<file path="config.mk">
export PLATFORM = ihp-sg13g2
export DESIGN_NAME = display_scan_ctrl
export DESIGN_NICKNAME = d
export VERILOG_FILES = /design/src/rtl/display_scan_ctrl.sv
export SDC_FILE = /design/constraint.sdc
export NUM_CORES = 1
export LEC_CHECK = 0
export BUFFER_PORTS_ARGS = -buffer_cell sg13g2_buf_2
export CORE_MARGIN = 20
export CORE_UTILIZATION = 30
export DETAILED_ROUTE_END_ITERATION = 8
export HOLD_SLACK_MARGIN = 0.02
export SLEW_MARGIN = 0
export SYNTH_ARGS = -nofsm -noshare
export SYNTH_HDL_FRONTEND = slang
export SYNTH_SLANG_ARGS = --single-unit
</file>
<file path="constraint.sdc">
create_clock -name clk -period 4.1 [get_ports clk]
set_input_delay 0.82 -clock clk [delete_from_list [all_inputs] [get_ports clk]]
set_output_delay 0.82 -clock clk [all_outputs]
set_load 0.005 [all_outputs]
</file>
<file path="src/rtl/display_scan_ctrl.sv">
// display_scan_ctrl: multiplexed seven-segment scan controller for NUM_DIGITS common-anode digits
// Ports: clk, rst (sync, active-low); en, load, val, dp_in, lz_blank, blink_mask, bright in;
//   seg, dp, an (all active-low), frame_start (one pulse per frame), pending (shadow not yet committed) out.
module display_scan_ctrl #(
   parameter int NUM_DIGITS   = 4,
   parameter int SYS_CLK_FREQ = 100000000,
   parameter int DIGIT_RATE   = 1000,
   parameter int BLANK_CYCLES = 16,
   parameter int BLINK_FRAMES = 256
) (
   input  logic                    clk,
   input  logic                    rst,
   input  logic                    en,
   input  logic                    load,
   input  logic [4*NUM_DIGITS-1:0] val,
   input  logic [NUM_DIGITS-1:0]   dp_in,
   input  logic                    lz_blank,
   input  logic [NUM_DIGITS-1:0]   blink_mask,
   input  logic [3:0]              bright,
   output logic [6:0]              seg,
   output logic                    dp,
   output logic [NUM_DIGITS-1:0]   an,
   output logic                    frame_start,
   output logic                    pending
);
   localparam int TICK_DIV = SYS_CLK_FREQ / DIGIT_RATE;
   localparam int SLOT_LEN = (TICK_DIV - BLANK_CYCLES) / 16;
   localparam int CW = $clog2(TICK_DIV);
   localparam int IW = NUM_DIGITS > 1 ? $clog2(NUM_DIGITS) : 1;
   localparam int BW = BLINK_FRAMES > 1 ? $clog2(BLINK_FRAMES) : 1;
   // active-low gfedcba glyphs, index 15 (F) first
   localparam logic [15:0][6:0] GLYPH = {7'h0E, 7'h06, 7'h21, 7'h46, 7'h03, 7'h08, 7'h10, 7'h00,
                                         7'h78, 7'h02, 7'h12, 7'h19, 7'h30, 7'h24, 7'h79, 7'h40};
   logic [CW-1:0]           cnt;
   logic [IW-1:0]           idx;
   logic [BW-1:0]           bcnt;
   logic                    blink_ph;
   logic [4*NUM_DIGITS-1:0] disp_val, sh_val;
   logic [NUM_DIGITS-1:0]   disp_dp, sh_dp;
   logic [NUM_DIGITS-1:0]   lz;
   logic                    tick, wrap, z, supp, lit, blink_end;
   logic [3:0]              nib;
   int                      pos;
   logic [6:0]              seg_n;
   logic                    dp_n;
   logic [NUM_DIGITS-1:0]   an_n;
   always_comb begin
      tick = cnt == CW'(TICK_DIV - 1);
      wrap = tick && idx == IW'(NUM_DIGITS - 1);
      blink_end = bcnt == BW'(BLINK_FRAMES - 1);
      nib = disp_val[4*idx +: 4];
      // lz[i] set when nibbles i..top are all zero; digit 0 is never suppressed
      lz = '0;
      z = 1'b1;
      for (int i = NUM_DIGITS - 1; i >= 1; i--) begin
         z = z && disp_val[4*i +: 4] == 4'h0;
         lz[i] = z;
      end
      supp = lz_blank && lz[idx];
      // PWM: slots up to and including bright are on; the remainder past slot 15 never qualifies
      pos = int'(cnt) - BLANK_CYCLES;
      // a suppressed digit still lights its anode when its decimal point is on
      lit = en && pos >= 0 && pos < (int'(bright) + 1) * SLOT_LEN
            && !(blink_ph && blink_mask[idx]) && !(supp && !disp_dp[idx]);
      seg_n = lit && !supp ? GLYPH[nib] : 7'h7F;
      dp_n = !(lit && disp_dp[idx]);
      an_n = lit ? ~(NUM_DIGITS'(1) << idx) : '1;
   end
   always_ff @(posedge clk) begin
      if (!rst) begin
         cnt <= '0;
         idx <= '0;
         bcnt <= '0;
         blink_ph <= 1'b0;
         disp_val <= '0;
         disp_dp <= '0;
         sh_val <= '0;
         sh_dp <= '0;
         pending <= 1'b0;
         frame_start <= 1'b0;
         seg <= 7'h7F;
         dp <= 1'b1;
         an <= '1;
      end else begin
         cnt <= tick ? '0 : cnt + CW'(1);
         if (tick) idx <= wrap ? '0 : idx + IW'(1);
         frame_start <= wrap;
         if (load) begin
            sh_val <= val;
            sh_dp <= dp_in;
         end
         // a load on the wrap cycle commits the old shadow and keeps pending for the new one
         pending <= load || (pending && !wrap);
         if (wrap) begin
            disp_val <= sh_val;
            disp_dp <= sh_dp;
            bcnt <= blink_end ? '0 : bcnt + BW'(1);
            blink_ph <= blink_ph ^ blink_end;
         end
         seg <= seg_n;
         dp <= dp_n;
         an <= an_n;
      end
   end
endmodule

</file>
Yosys cells after proc, flatten, opt, wreduce, memory -nomap -nowiden
Memories as Yosys holds them, arrays and structs flattened. A register that Yosys moved wholly into a read port is not among the register bits.
Cells that the tools add are included.
W data, S select, Z words.

storage, ports and cells
  register bits = 75
  ROM bits = 112
  bits of input ports = 33
  output and inout port bits = 14
  memories kept = 1

memory list
  name             depth  bits a word  read ports  clocked after memory_dff  write ports  line  source
  (no name shown)  16     7            1           1                         0            65    seg_n = lit && !supp ? GLYPH[nib] : 7'h7F;

operators by class
  add/subtract/negate cells = 5
  $mul = 1
  order comparisons = 3
  equality and inequality tests = 3
  shift operators = 2
  mux-type cells = 8
  bitwise logic cells = 3
  reductions and logical operators = 27

operators by type and width
  cell                     count
  $lt A18 B19 Y1           1
  $ge A18 B1 Y1 const B    1
  $mul A5 B13 Y18 const B  1
  $sub A17 B5 Y18 const B  1
  $add A17 B1 Y17 const B  1
  $eq A17 B17 Y1 const B   1
  $shiftx A16 B5 Y4        1
  $logic_and A1 B1 Y1      13
  $logic_not A4 Y1         3
  $add A8 B1 Y8 const B    1
  $eq A8 B8 Y1 const B     1
  $mux W8                  1
  $logic_not A1 Y1         7
  $bmux W1 S2              3
  $add A4 B1 Y5 const B    1
  $not A4 Y4               1
  $reduce_and A2 Y1        2
  $shl A1 B2 Y4 const A    1
  $lt A2 B3 Y1 const B     1
  $mux W1                  3
  $add A2 B1 Y2 const B    1
  $eq A2 B2 Y1 const B     1
  $mux W2                  1
  $reduce_or A2 Y1         1
  other kinds (3)          3

Depth between registers and ports, before layout
Gate-level depths: netlist of run 1.

  word-level depth = 12
  depth in mapped cells = 12
  depth with buffers taken out = 8

Worst setup path before layout of run 1
OpenSTA, ideal clock, no wires.

  kind = input -> register
  start point = input bright[3]
  end point = register an[2]
  data arrival time = 1.937 ns
  data required time = 3.974 ns
  path slack = 2.036 ns
  stages on the path = 11
  path buffers = 3
  cells stage by stage = buf_1 -> buf_1 -> nand3_1 -> o21ai_1 -> a221oi_1 -> a21o_1 -> a22oi_1 -> o21ai_1 -> a21oi_2 -> buf_8 -> o21ai_1

on the way
  cells in the longest elaborated chain, start to end = 7

RTL lines
  item                                line  source
  from (decl)                         19    input logic [3:0] bright,
  $add A4 B1 Y5                       63    lit = en && pos >= 0 && pos < (int'(bright) + 1) * SLOT_LEN
  $mul A5 B13 Y18                     63
  $lt A18 B19 Y1                      63
  $logic_and A1 B1 Y1                 63
  $logic_and A1 B1 Y1 (2 in series)   64    && !(blink_ph && blink_mask[idx]) && !(supp && !disp_dp[idx]);
  $reduce_and A2 Y1 (no source line)  n/a
  to (signal assigned)                102   an <= an_n;
  to (decl)                           22    output logic [NUM_DIGITS-1:0] an,

No other way between the ends.
A chain may end at the register's enable or synchronous reset.

Final worst setup path of run 1
  start point = input bright[3]
  end point = register seg[4]

on the way
  cells in the longest elaborated chain, start to end = 9

RTL lines
  item                                line  source
  $add A4 B1 Y5                       63
  $mul A5 B13 Y18                     63
  $lt A18 B19 Y1                      63
  $logic_and A1 B1 Y1                 63
  $logic_and A1 B1 Y1 (2 in series)   64
  $logic_and A1 B1 Y1                 65
  $reduce_and A2 Y1 (no source line)  n/a
  $logic_not A1 Y1 (no source line)   n/a
  to (decl)                           20    output logic [6:0] seg,

No other way between the ends.

==> results of run 1 <==
## layer usage
layer,global-route usage (%),part of all wire (%)
Metal3,7.36,42
Metal2,11.8,56
Metal5,0,0
Metal4,0.153,1.8
## path summary, 6_finish.rpt
kind	start	end	slack, ns
worst max register to register	cnt[4]$_SDFF_PP0_	seg[4]$_SDFF_PN1_	1.99
worst max-delay path	bright[3]	seg[4]$_SDFF_PN1_	1.84
worst min-delay path	sh_val[5]$_SDFFE_PN0P_	sh_val[5]$_SDFFE_PN0P_	0.30
worst min register to register	sh_val[5]$_SDFFE_PN0P_	sh_val[5]$_SDFFE_PN0P_	0.30
## worst min-delay path, delay by kind of cell, from the launching register on
kind               cells  cell delay, ns
AOI/OAI and AO/OA      1            0.05
and+or+nand+nor        1            0.04
DFF                    1            0.17
## logic make-up after synthesis
logic type,Yosys count,share of synthesized area (%)
AO/OA/AOI/OAI,118,12.6
XOR/XNOR,40,6.27
buffers and inverters,75,7.29
flip-flops,82,43.4
multiplexers,31,7.39
other,1,0.0784
AND/OR/NAND/NOR,244,22.9
## per-stage QoR
step / instance area, µm² / setup slack (ns)
3_5_place_dp: 10000 / 1.58
2_1_floorplan: 9850 / 2.04
6_report: 10800 / 1.84
5_1_grt: 10800 / 1.75
4_1_cts: 10800 / 1.90
3_3_place_gp: 10000 / 1.66
## where the power goes
group,switching [mW],internal [mW]
combinational,0.0521,0.0337
clock,0.270,0.594
sequential,0.00504,1.08
## cell type report
| type | instances | area [µm²] |
|---|---|---|
| Tie cell | 82 | 595 |
| Sequential cell | 82 | 4020 |
| Fill cell | 1936 | 19000 |
| Timing Repair Buffer | 88 | 722 |
| Clock inverter | 14 | 76.2 |
| Inverter | 23 | 127 |
| Multi-Input combinational cell | 433 | 4560 |
| Clock buffer | 17 | 749 |
## synth_stat cells (all sizes together)
cell type    number  share of area (%)
a21o              7               0.96
a21oi            46                4.6
a221oi           11                1.7
a22oi             5               0.59
and2             33                3.2
and3              4               0.55
buf              51                5.8
dfrbpq           82                 43
dlygate4sd2       1               0.16
inv              23                1.4
mux2             25                4.9
mux4              6                2.5
nand2            55                4.3
nand2b           30                2.9
nand3            13                1.3
nand3b            1               0.14
nand4             6               0.71
nor2             60                4.7
nor2b             7               0.69
nor3             18                2.2
nor4             12                1.8
o21ai            49                4.8
or2               5               0.49
tiehi             1              0.078
xnor2            34                5.3
xor2              6               0.94
## registers in the layout (all words and copies together), names as in the netlist, 2 cells and up
| name | cells |
|---|---|
| cnt | 17 |
| disp_val | 16 |
| sh_val | 16 |
| bcnt | 8 |
| seg | 7 |
| an | 4 |
| disp_dp | 4 |
| sh_dp | 4 |
| idx | 2 |
==> metrics.txt, run 1 <==
Required @ worst endpoint=4.28 ns; IO buf count=46; Synth Register Bits=82; MaxCap Viol Count=0; Syn Area/Cell=15.7 µm²; number of I/O pins=47; Congestion Overflow GR=0; Setup Buffers After CTS=0; final hold violations=0; clk_skew=0.00931 ns; Metal3 WL=6580 µm; Worst R2R Path Depth=9; Core Area=29,800 µm²; master of the slowest instance on the critical path=nor2b_1; layout cell share with drive strength beyond 1=10.0%; RSZ-0062 raised after global routing=false; Die X-Extent=216 µm; CP arrival=2.43 ns; die area=46,500 µm²; vias=4,108; crit share post-route=55.1%; GP Congestion=0.482; initial core utilization=31.1%; n_diodes=0; worst-path cell chain=buf_2 -> buf_1 -> nor2b_1 -> and2_1 -> a21oi_1 -> a21o_1 -> a221oi_1 -> o21ai_1 -> a21oi_2 -> buf_1 -> o21ai_1; Worst setup SP type=input pin; final wirelength=15,600 µm; die height=216 µm; initial antenna violation count=0; Buf/Inv on CP=3; post-route ant nets=0; critical path class=input pin to flop; pwr/cell area=188 nW/µm²; most frequent cells in the layout=dfrbpq_1 (82), tiehi (82), nor2_1 (60); CP delay by family, top=compound AO/OA/AOI/OAI gates; max incr delay on CP=0.24 ns; Final nets=760; pins over their fanout limit=1; Core Rows=45; Syn Inst Count=591; drt drc=0; setup TNS=0 ns; Netlist cell types=35; worst hold slack=0.303 ns; clock-pin slew on the worst setup and hold paths=0.03 ns; CTS tree=built; initial detailed-routing violation count=192; pin count of the biggest net entering global routing=17; Inserted Clock Buffers=17; Syn. warnings=1; worst hold stages=2; CP Max Fanout=8; H-tree levels=4; GRT Total Usage=4.70%; post-CTS sizing=0; worst slew pin tran=0.398 ns; # setup viols final=0; status=finished with violations; CTS Root Buffer Type=buf_8; Final Critical Period=2.26 ns; hold buffers post-CTS=0; Max VDD drop=0.00257 V; DP HPWL=12,100 µm; vias in the first global route=4,144; post-synthesis sequential area ratio=43.4%; DR WL/cell=21.1 µm; worst skew pair latency=0.30 ns; Slew HR=84.1%; clk buf depth=2; crit path capture type=flop; cell count after placement=708; Area Overhead vs Synth=17.1%; Final Non-Filler Cells=739; DRT Pass-1 Iters=4; DR vias/cell=5.56; Tapcells=0; Util after Layout=36.4%; Metal4 WL=285 µm; first-pass GRT wire length=25,100 µm; failing checks=max-fanout violations; Max Slew Vio Count=0; total chip power=2.04 mW; leakage=1230 nW; Max Clk Rate=0.443 GHz; CTS sink cnt=82; Stages on worst setup path=11; Post-Syn Area=9260 µm²; Min-Delay Path Class=flop to flop; Metal2 Wirelength=8760 µm
Power figures use the tool's default switching activity.
==> inputs of run 2 (changes only) <==
Clock period 4.1 ns to 2.3 ns, I/O delays scaled along.
==> run 2 against run 1 <==
Compared with the run above:
- the run still ends with max-fanout violations unresolved
- worst setup slack got worse by 1.5 ns
- cell area rose by 0.42%
- die area did not move
- cell count rose by 0.81%
- worst hold slack improved by 0.0022 ns
- sequential cell count did not move
- first-iteration DRC count fell by 3.6%
==> metrics.txt, run 2 (synthesis gave the netlist of run 1 again) <==
RSZ-0062 raised after global routing=false (unchanged); Tapcells=0 (unchanged); first-pass GRT wire length=25,500 µm (was 25,100 µm); GP Congestion=0.487 (was 0.482); drt drc=0 (unchanged); Max VDD drop=0.00405 V (was 0.00257 V); clock network fraction of total power=42.4% (was 42.5%); total chip power=3.63 mW (was 2.04 mW); Util after Layout=36.5% (was 36.4%); Final nets=766 (was 760); pin count of the biggest net entering global routing=17 (unchanged); post-route ant nets=0 (unchanged); n_diodes=0 (unchanged); Required @ worst endpoint=2.46 ns (was 4.28 ns); Slew HR=86.7% (was 84.1%); CTS sink cnt=82 (unchanged); internal power=3.05 mW (was 1.71 mW); initial detailed-routing violation count=185 (was 192); MaxCap Viol Count=0 (unchanged); # setup viols final=0 (unchanged); DR vias/cell=5.48 (was 5.56); GRT Total Usage=4.65% (was 4.70%); Die X-Extent=216 µm (unchanged); worst skew pair latency=0.29 ns (was 0.30 ns); Core Area=29,800 µm² (unchanged); setup TNS=0 ns (unchanged); failing checks=max-fanout violations (unchanged); vias in the first global route=4,218 (was 4,144); worst hold slack=0.305 ns (was 0.303 ns); pins over their fanout limit=1 (unchanged); initial core utilization=31.1% (unchanged); crit share post-route=83.1%; Setup Buffers After CTS=0 (unchanged); Core Rows=45 (unchanged); H-tree levels=4 (unchanged); most frequent cells in the layout=dfrbpq_1 (82), tiehi (82), nor2_1 (60) (unchanged); status=finished with violations (unchanged); post-route setup slack=0.388 ns (was 1.84 ns); Switching Fraction=16.1% (about the same); CP arrival=2.07 ns (was 2.43 ns); pre-CTS worst setup slack=0.245 ns (was 1.58 ns); clk buf depth=2 (unchanged); Worst setup SP type=flop (was input pin); CP Max Fanout=8 (unchanged); Max Slew Vio Count=0 (unchanged); pwr/cell area=333 nW/µm² (was 188 nW/µm²); worst slew pin tran=0.333 ns (was 0.398 ns); die height=216 µm (unchanged); hold buffers post-CTS=0 (unchanged); Inserted Clock Buffers=17 (unchanged); leakage=1230 nW (about the same); DP HPWL=12,400 µm (was 12,100 µm); Congestion Overflow GR=0 (unchanged); clock-pin slew on the worst setup and hold paths=0.03 ns (about the same); R2R setup slack=0.39 ns (was 1.99 ns); Final Critical Period=1.91 ns; CTS Root Buffer Type=buf_8 (unchanged); DRT Pass-1 Iters=4 (unchanged); DR WL/cell=21.1 µm (about the same); crit path capture type=flop (unchanged); final hold violations=0 (unchanged); post-CTS sizing=0 (unchanged); sequential share of power=53.3% (about the same); layout cell share with drive strength beyond 1=10.1% (was 10.0%); number of I/O pins=47 (unchanged); IO buf count=46 (unchanged); Max Clk Rate=0.523 GHz; Area Overhead vs Synth=17.6% (was 17.1%); critical path class=flop to flop (was input pin to flop); Biggest register=cnt (unchanged); clk_skew=0.00716 ns (was 0.00931 ns); Min-Delay Path Class=flop to flop (unchanged); initial antenna violation count=0 (unchanged); P_sw=0.585 mW (was 0.327 mW); Logic pwr share=4.3% (was 4.2%); Largest register FFs=17 (unchanged); vias=4,085 (was 4,108); final wirelength=15,700 µm (was 15,600 µm); CTS tree=built (unchanged); die area=46,500 µm² (unchanged); Top Registers=cnt x17, disp_val x16, sh_val x16 (unchanged)
[run 2: path summary, 6_finish.rpt]
check                    startpoint                     end  cells past startpoint
max               cnt[4]$_SDFF_PP0_       seg[2]$_SDFF_PN1_                     10
min          sh_val[8]$_SDFFE_PN0P_  sh_val[8]$_SDFFE_PN0P_                      2
max reg2reg       cnt[4]$_SDFF_PP0_       seg[2]$_SDFF_PN1_                     10
min reg2reg  sh_val[8]$_SDFFE_PN0P_  sh_val[8]$_SDFFE_PN0P_                      2
[run 2: cell type report]
type	instances	area [µm²]
fill	1951	18900
multi-input combinational	433	4560
sequential	82	4020
timing repair buffer	94	767
clock buffer	17	749
tie	82	595
inverter	23	127
clock inverter	14	76.2
[run 2: per-layer routing]
metal / GRT usage, % / vias up / wire [µm]
Metal5: 0 / - / 0
Metal4: 0 / 0 / 409
Metal3: 6.91 / 65 / 6340
Metal2: 12.3 / 1746 / 8970
Metal1: - / 2274 / -
[run 2: per-stage QoR]
| step | cell area (µm²) | std cells |
|---|---|---|
| floorplan | 9850 | 672 |
| global placement | 10100 | 714 |
| CTS | 10900 | 745 |
| finish | 10900 | 745 |
| global route | 10900 | 745 |
| detailed placement | 10100 | 714 |
[run 2: power by group through the flow]
stage                     clock network (mW)  registers, mW  logic, mW
final                                   1.54           1.94      0.155
after global routing                    1.63           1.94      0.177
after CTS                               1.57           1.94      0.153
after detailed placement                   0           1.95      0.153
after global placement                     0           1.95      0.152
after floorplan                            0           1.95      0.108
[run 2: worst max-delay path, cell delays in order (launching register included)]
cell and delay (ns):
dfrbpq_1 0.25, nor4_2 0.25, buf_1 0.17, xnor2_1 0.11, o21ai_1 0.07, a221oi_1 0.22, nor4_1 0.12, nor4_2 0.17
a21oi_2 0.13, buf_1 0.18, o21ai_1 0.12
==> inputs of run 3 (changes only) <==
Clock period 2.3 ns to 2 ns, I/O delays scaled along.
==> run 3 against run 2 <==
Compared with the run above:
- the flow still finishes with violations (max-fanout violations)
- worst setup slack worse by 0.19 ns
- via count rose by 3.2%
- die area did not move
- cell area rose by 1.2%
- critical path type unchanged
- critical endpoint is now seg[3]$_SDFF_PN1_
- largest cell class unchanged
==> metrics.txt, run 3 (synthesis gave the netlist of run 1 again) <==
pre-CTS worst setup slack=0.134 ns (was 0.245 ns); Congestion Overflow GR=0 (unchanged); leakage=1230 nW (about the same); IO buf count=46 (unchanged); number of I/O pins=47 (unchanged); post-CTS sizing=0 (unchanged); pins over their fanout limit=1 (unchanged); first-pass GRT wire length=25,400 µm (was 25,500 µm); vias in the first global route=4,323 (was 4,218); status=finished with violations (unchanged); Largest register FFs=17 (unchanged); Top Registers=cnt x17, disp_val x16, sh_val x16 (unchanged); worst hold slack=0.274 ns (was 0.305 ns); post-route setup slack=0.199 ns (was 0.388 ns); Hold Path Origin=val[1] (was sh_val[8]$_SDFFE_PN0P_); Final nets=781 (was 766); Min-Delay Endpoint=sh_val[1]$_SDFFE_PN0P_ (was sh_val[8]$_SDFFE_PN0P_); Worst setup SP type=flop (unchanged); n_diodes=0 (unchanged); Max VDD drop=0.00469 V (was 0.00405 V); Buf/Inv on CP=2 (unchanged); R2R setup slack=0.20 ns (was 0.39 ns); DRT Pass-1 Iters=4 (unchanged); final wirelength=15,700 µm (about the same); CP delay by family, top=simple AND/OR/NAND/NOR gates (unchanged); DP HPWL=12,700 µm (was 12,400 µm); die area=46,500 µm² (unchanged); Die X-Extent=216 µm (unchanged); Final Critical Period=1.80 ns (was 1.91 ns); CTS Root Buffer Type=buf_8 (unchanged); CTS tree=built (unchanged); MaxCap Viol Count=0 (unchanged); critical path class=flop to flop (unchanged); H-tree levels=4 (unchanged); worst hold stages=3 (was 2); CTS sink cnt=82 (unchanged); crit share post-route=90.0% (was 83.1%); clock-pin slew on the worst setup and hold paths=0.03 ns (about the same); pwr/cell area=376 nW/µm² (was 333 nW/µm²); worst skew pair latency=0.30 ns (was 0.29 ns); Max Clk Rate=0.555 GHz (was 0.523 GHz); Setup Buffers After CTS=0 (unchanged); Min-Delay Path Class=input pin to flop (was flop to flop); layout cell share with drive strength beyond 1=10.5% (was 10.1%); worst slew pin tran=0.273 ns (was 0.333 ns); CP Max Fanout=8 (unchanged); DR vias/cell=5.54 (was 5.48); DR WL/cell=20.7 µm (was 21.1 µm); GRT Total Usage=4.71% (was 4.65%); hold buffers post-CTS=0 (unchanged); vias=4,214 (was 4,085); initial antenna violation count=0 (unchanged); Required @ worst endpoint=2.18 ns (was 2.46 ns); Max Slew Vio Count=0 (unchanged); GP Congestion=0.491 (was 0.487); crit path capture type=flop (unchanged); most frequent cells in the layout=dfrbpq_1 (82), tiehi (82), nor2_1 (60) (unchanged); Fill cells=1,907 (was 1,951); die height=216 µm (unchanged); clk buf depth=2 (unchanged); initial detailed-routing violation count=160 (was 185); Slew HR=89.1% (was 86.7%); drt drc=0 (unchanged); clk_skew=0.0180 ns (was 0.00716 ns); Worst R2R Path Depth=10 (unchanged); pin count of the biggest net entering global routing=17 (unchanged); master of the slowest instance on the critical path=nor4_2 (was dfrbpq_1); Core Area=29,800 µm² (unchanged); Inserted Clock Buffers=17 (unchanged); Biggest register=cnt (unchanged); Tapcells=0 (unchanged); Util after Layout=37.0% (was 36.5%); # setup viols final=0 (unchanged); RSZ-0062 raised after global routing=false (unchanged); CP arrival=1.98 ns (was 2.07 ns); post-route ant nets=0 (unchanged); Final Non-Filler Cells=760 (was 745); failing checks=max-fanout violations (unchanged); Area Overhead vs Synth=19.1% (was 17.6%); Core Rows=45 (unchanged); max incr delay on CP=0.27 ns (was 0.25 ns); Crit Reg-Reg Endpoint=seg[3]$_SDFF_PN1_ (was seg[2]$_SDFF_PN1_); initial core utilization=31.1% (unchanged); r2r startpoint=cnt[4]$_SDFF_PP0_ (unchanged); worst-path cell chain=nor4_2 -> buf_1 -> xnor2_1 -> o21ai_1 -> a221oi_1 -> nor4_1 -> nor4_2 -> a21oi_2 -> buf_8 -> o21ai_1 (was nor4_2 -> buf_1 -> xnor2_1 -> o21ai_1 -> a221oi_1 -> nor4_1 -> nor4_2 -> a21oi_2 -> buf_1 -> o21ai_1); cell count after placement=729 (was 714); final hold violations=0 (unchanged); setup TNS=0 ns (unchanged)
==> run 3: changes by cell type in the layout (fill, tap and decap cells not counted) <==
| cell | before | now |
|---|---|---|
| buf_8 | 1 | 2 |
| buf_1 | 47 | 57 |
| buf_2 | 47 | 51 |
==> run 3: power breakdown <==
part / internal (mW) / switching [mW]
clock network: 1.22 / 0.526
logic: 0.0728 / 0.108
registers: 2.22 / 0.0100
==> run 3: per-layer routing <==
metal / wire (µm) / part of all wire [%] / GRT usage [%] / vias to the layer above
Metal1: - / - / - / 2314
Metal2: 8750 / 56 / 11.7 / 1827
Metal3: 6650 / 42 / 7.54 / 73
Metal4: 320 / 2.0 / 0.0287 / 0
Metal5: 0 / 0 / 0 / -
==> run 3: cell type report <==
cell class,count,area [µm²],share of cell area [%]
multi-input combinational,433,4560,41.4
sequential,82,4020,36.4
timing repair buffer,109,900,8.16
clock buffer,17,749,6.80
tie,82,595,5.40
inverter,23,127,1.15
clock inverter,14,76.2,0.691
==> run 3: worst max-delay path by stage <==
stage / to / cells after the start / start
floorplan: an[2]$_SDFF_PN1_ / 11 / bright[3]
global placement: dp$_SDFF_PN1_ / 11 / bright[2]
detailed placement: seg[1]$_SDFF_PN1_ / 11 / bright[2]
CTS: seg[1]$_SDFF_PN1_ / 10 / cnt[4]$_SDFF_PP0_
global route: disp_val[12]$_SDFFE_PN0P_ / 8 / cnt[0]$_SDFF_PP0_
finish: seg[3]$_SDFF_PN1_ / 10 / cnt[4]$_SDFF_PP0_
==> run 3: stage by stage <==
step	instance area [µm²]	total power [mW]
2_1_floorplan	9850	2.37
3_3_place_gp	10200	2.42
3_5_place_dp	10200	2.42
4_1_cts	11000	4.19
5_1_grt	11000	4.29
6_report	11000	4.15
==> run 3: worst reg2reg max path: stages (launching register included) <==
cell and delay [ns]:
dfrbpq_1 0.22, nor4_2 0.28, buf_1 0.17, xnor2_1 0.11
o21ai_1 0.07, a221oi_1 0.21, nor4_1 0.12, nor4_2 0.17
a21oi_2 0.15, buf_8 0.12, o21ai_1 0.08
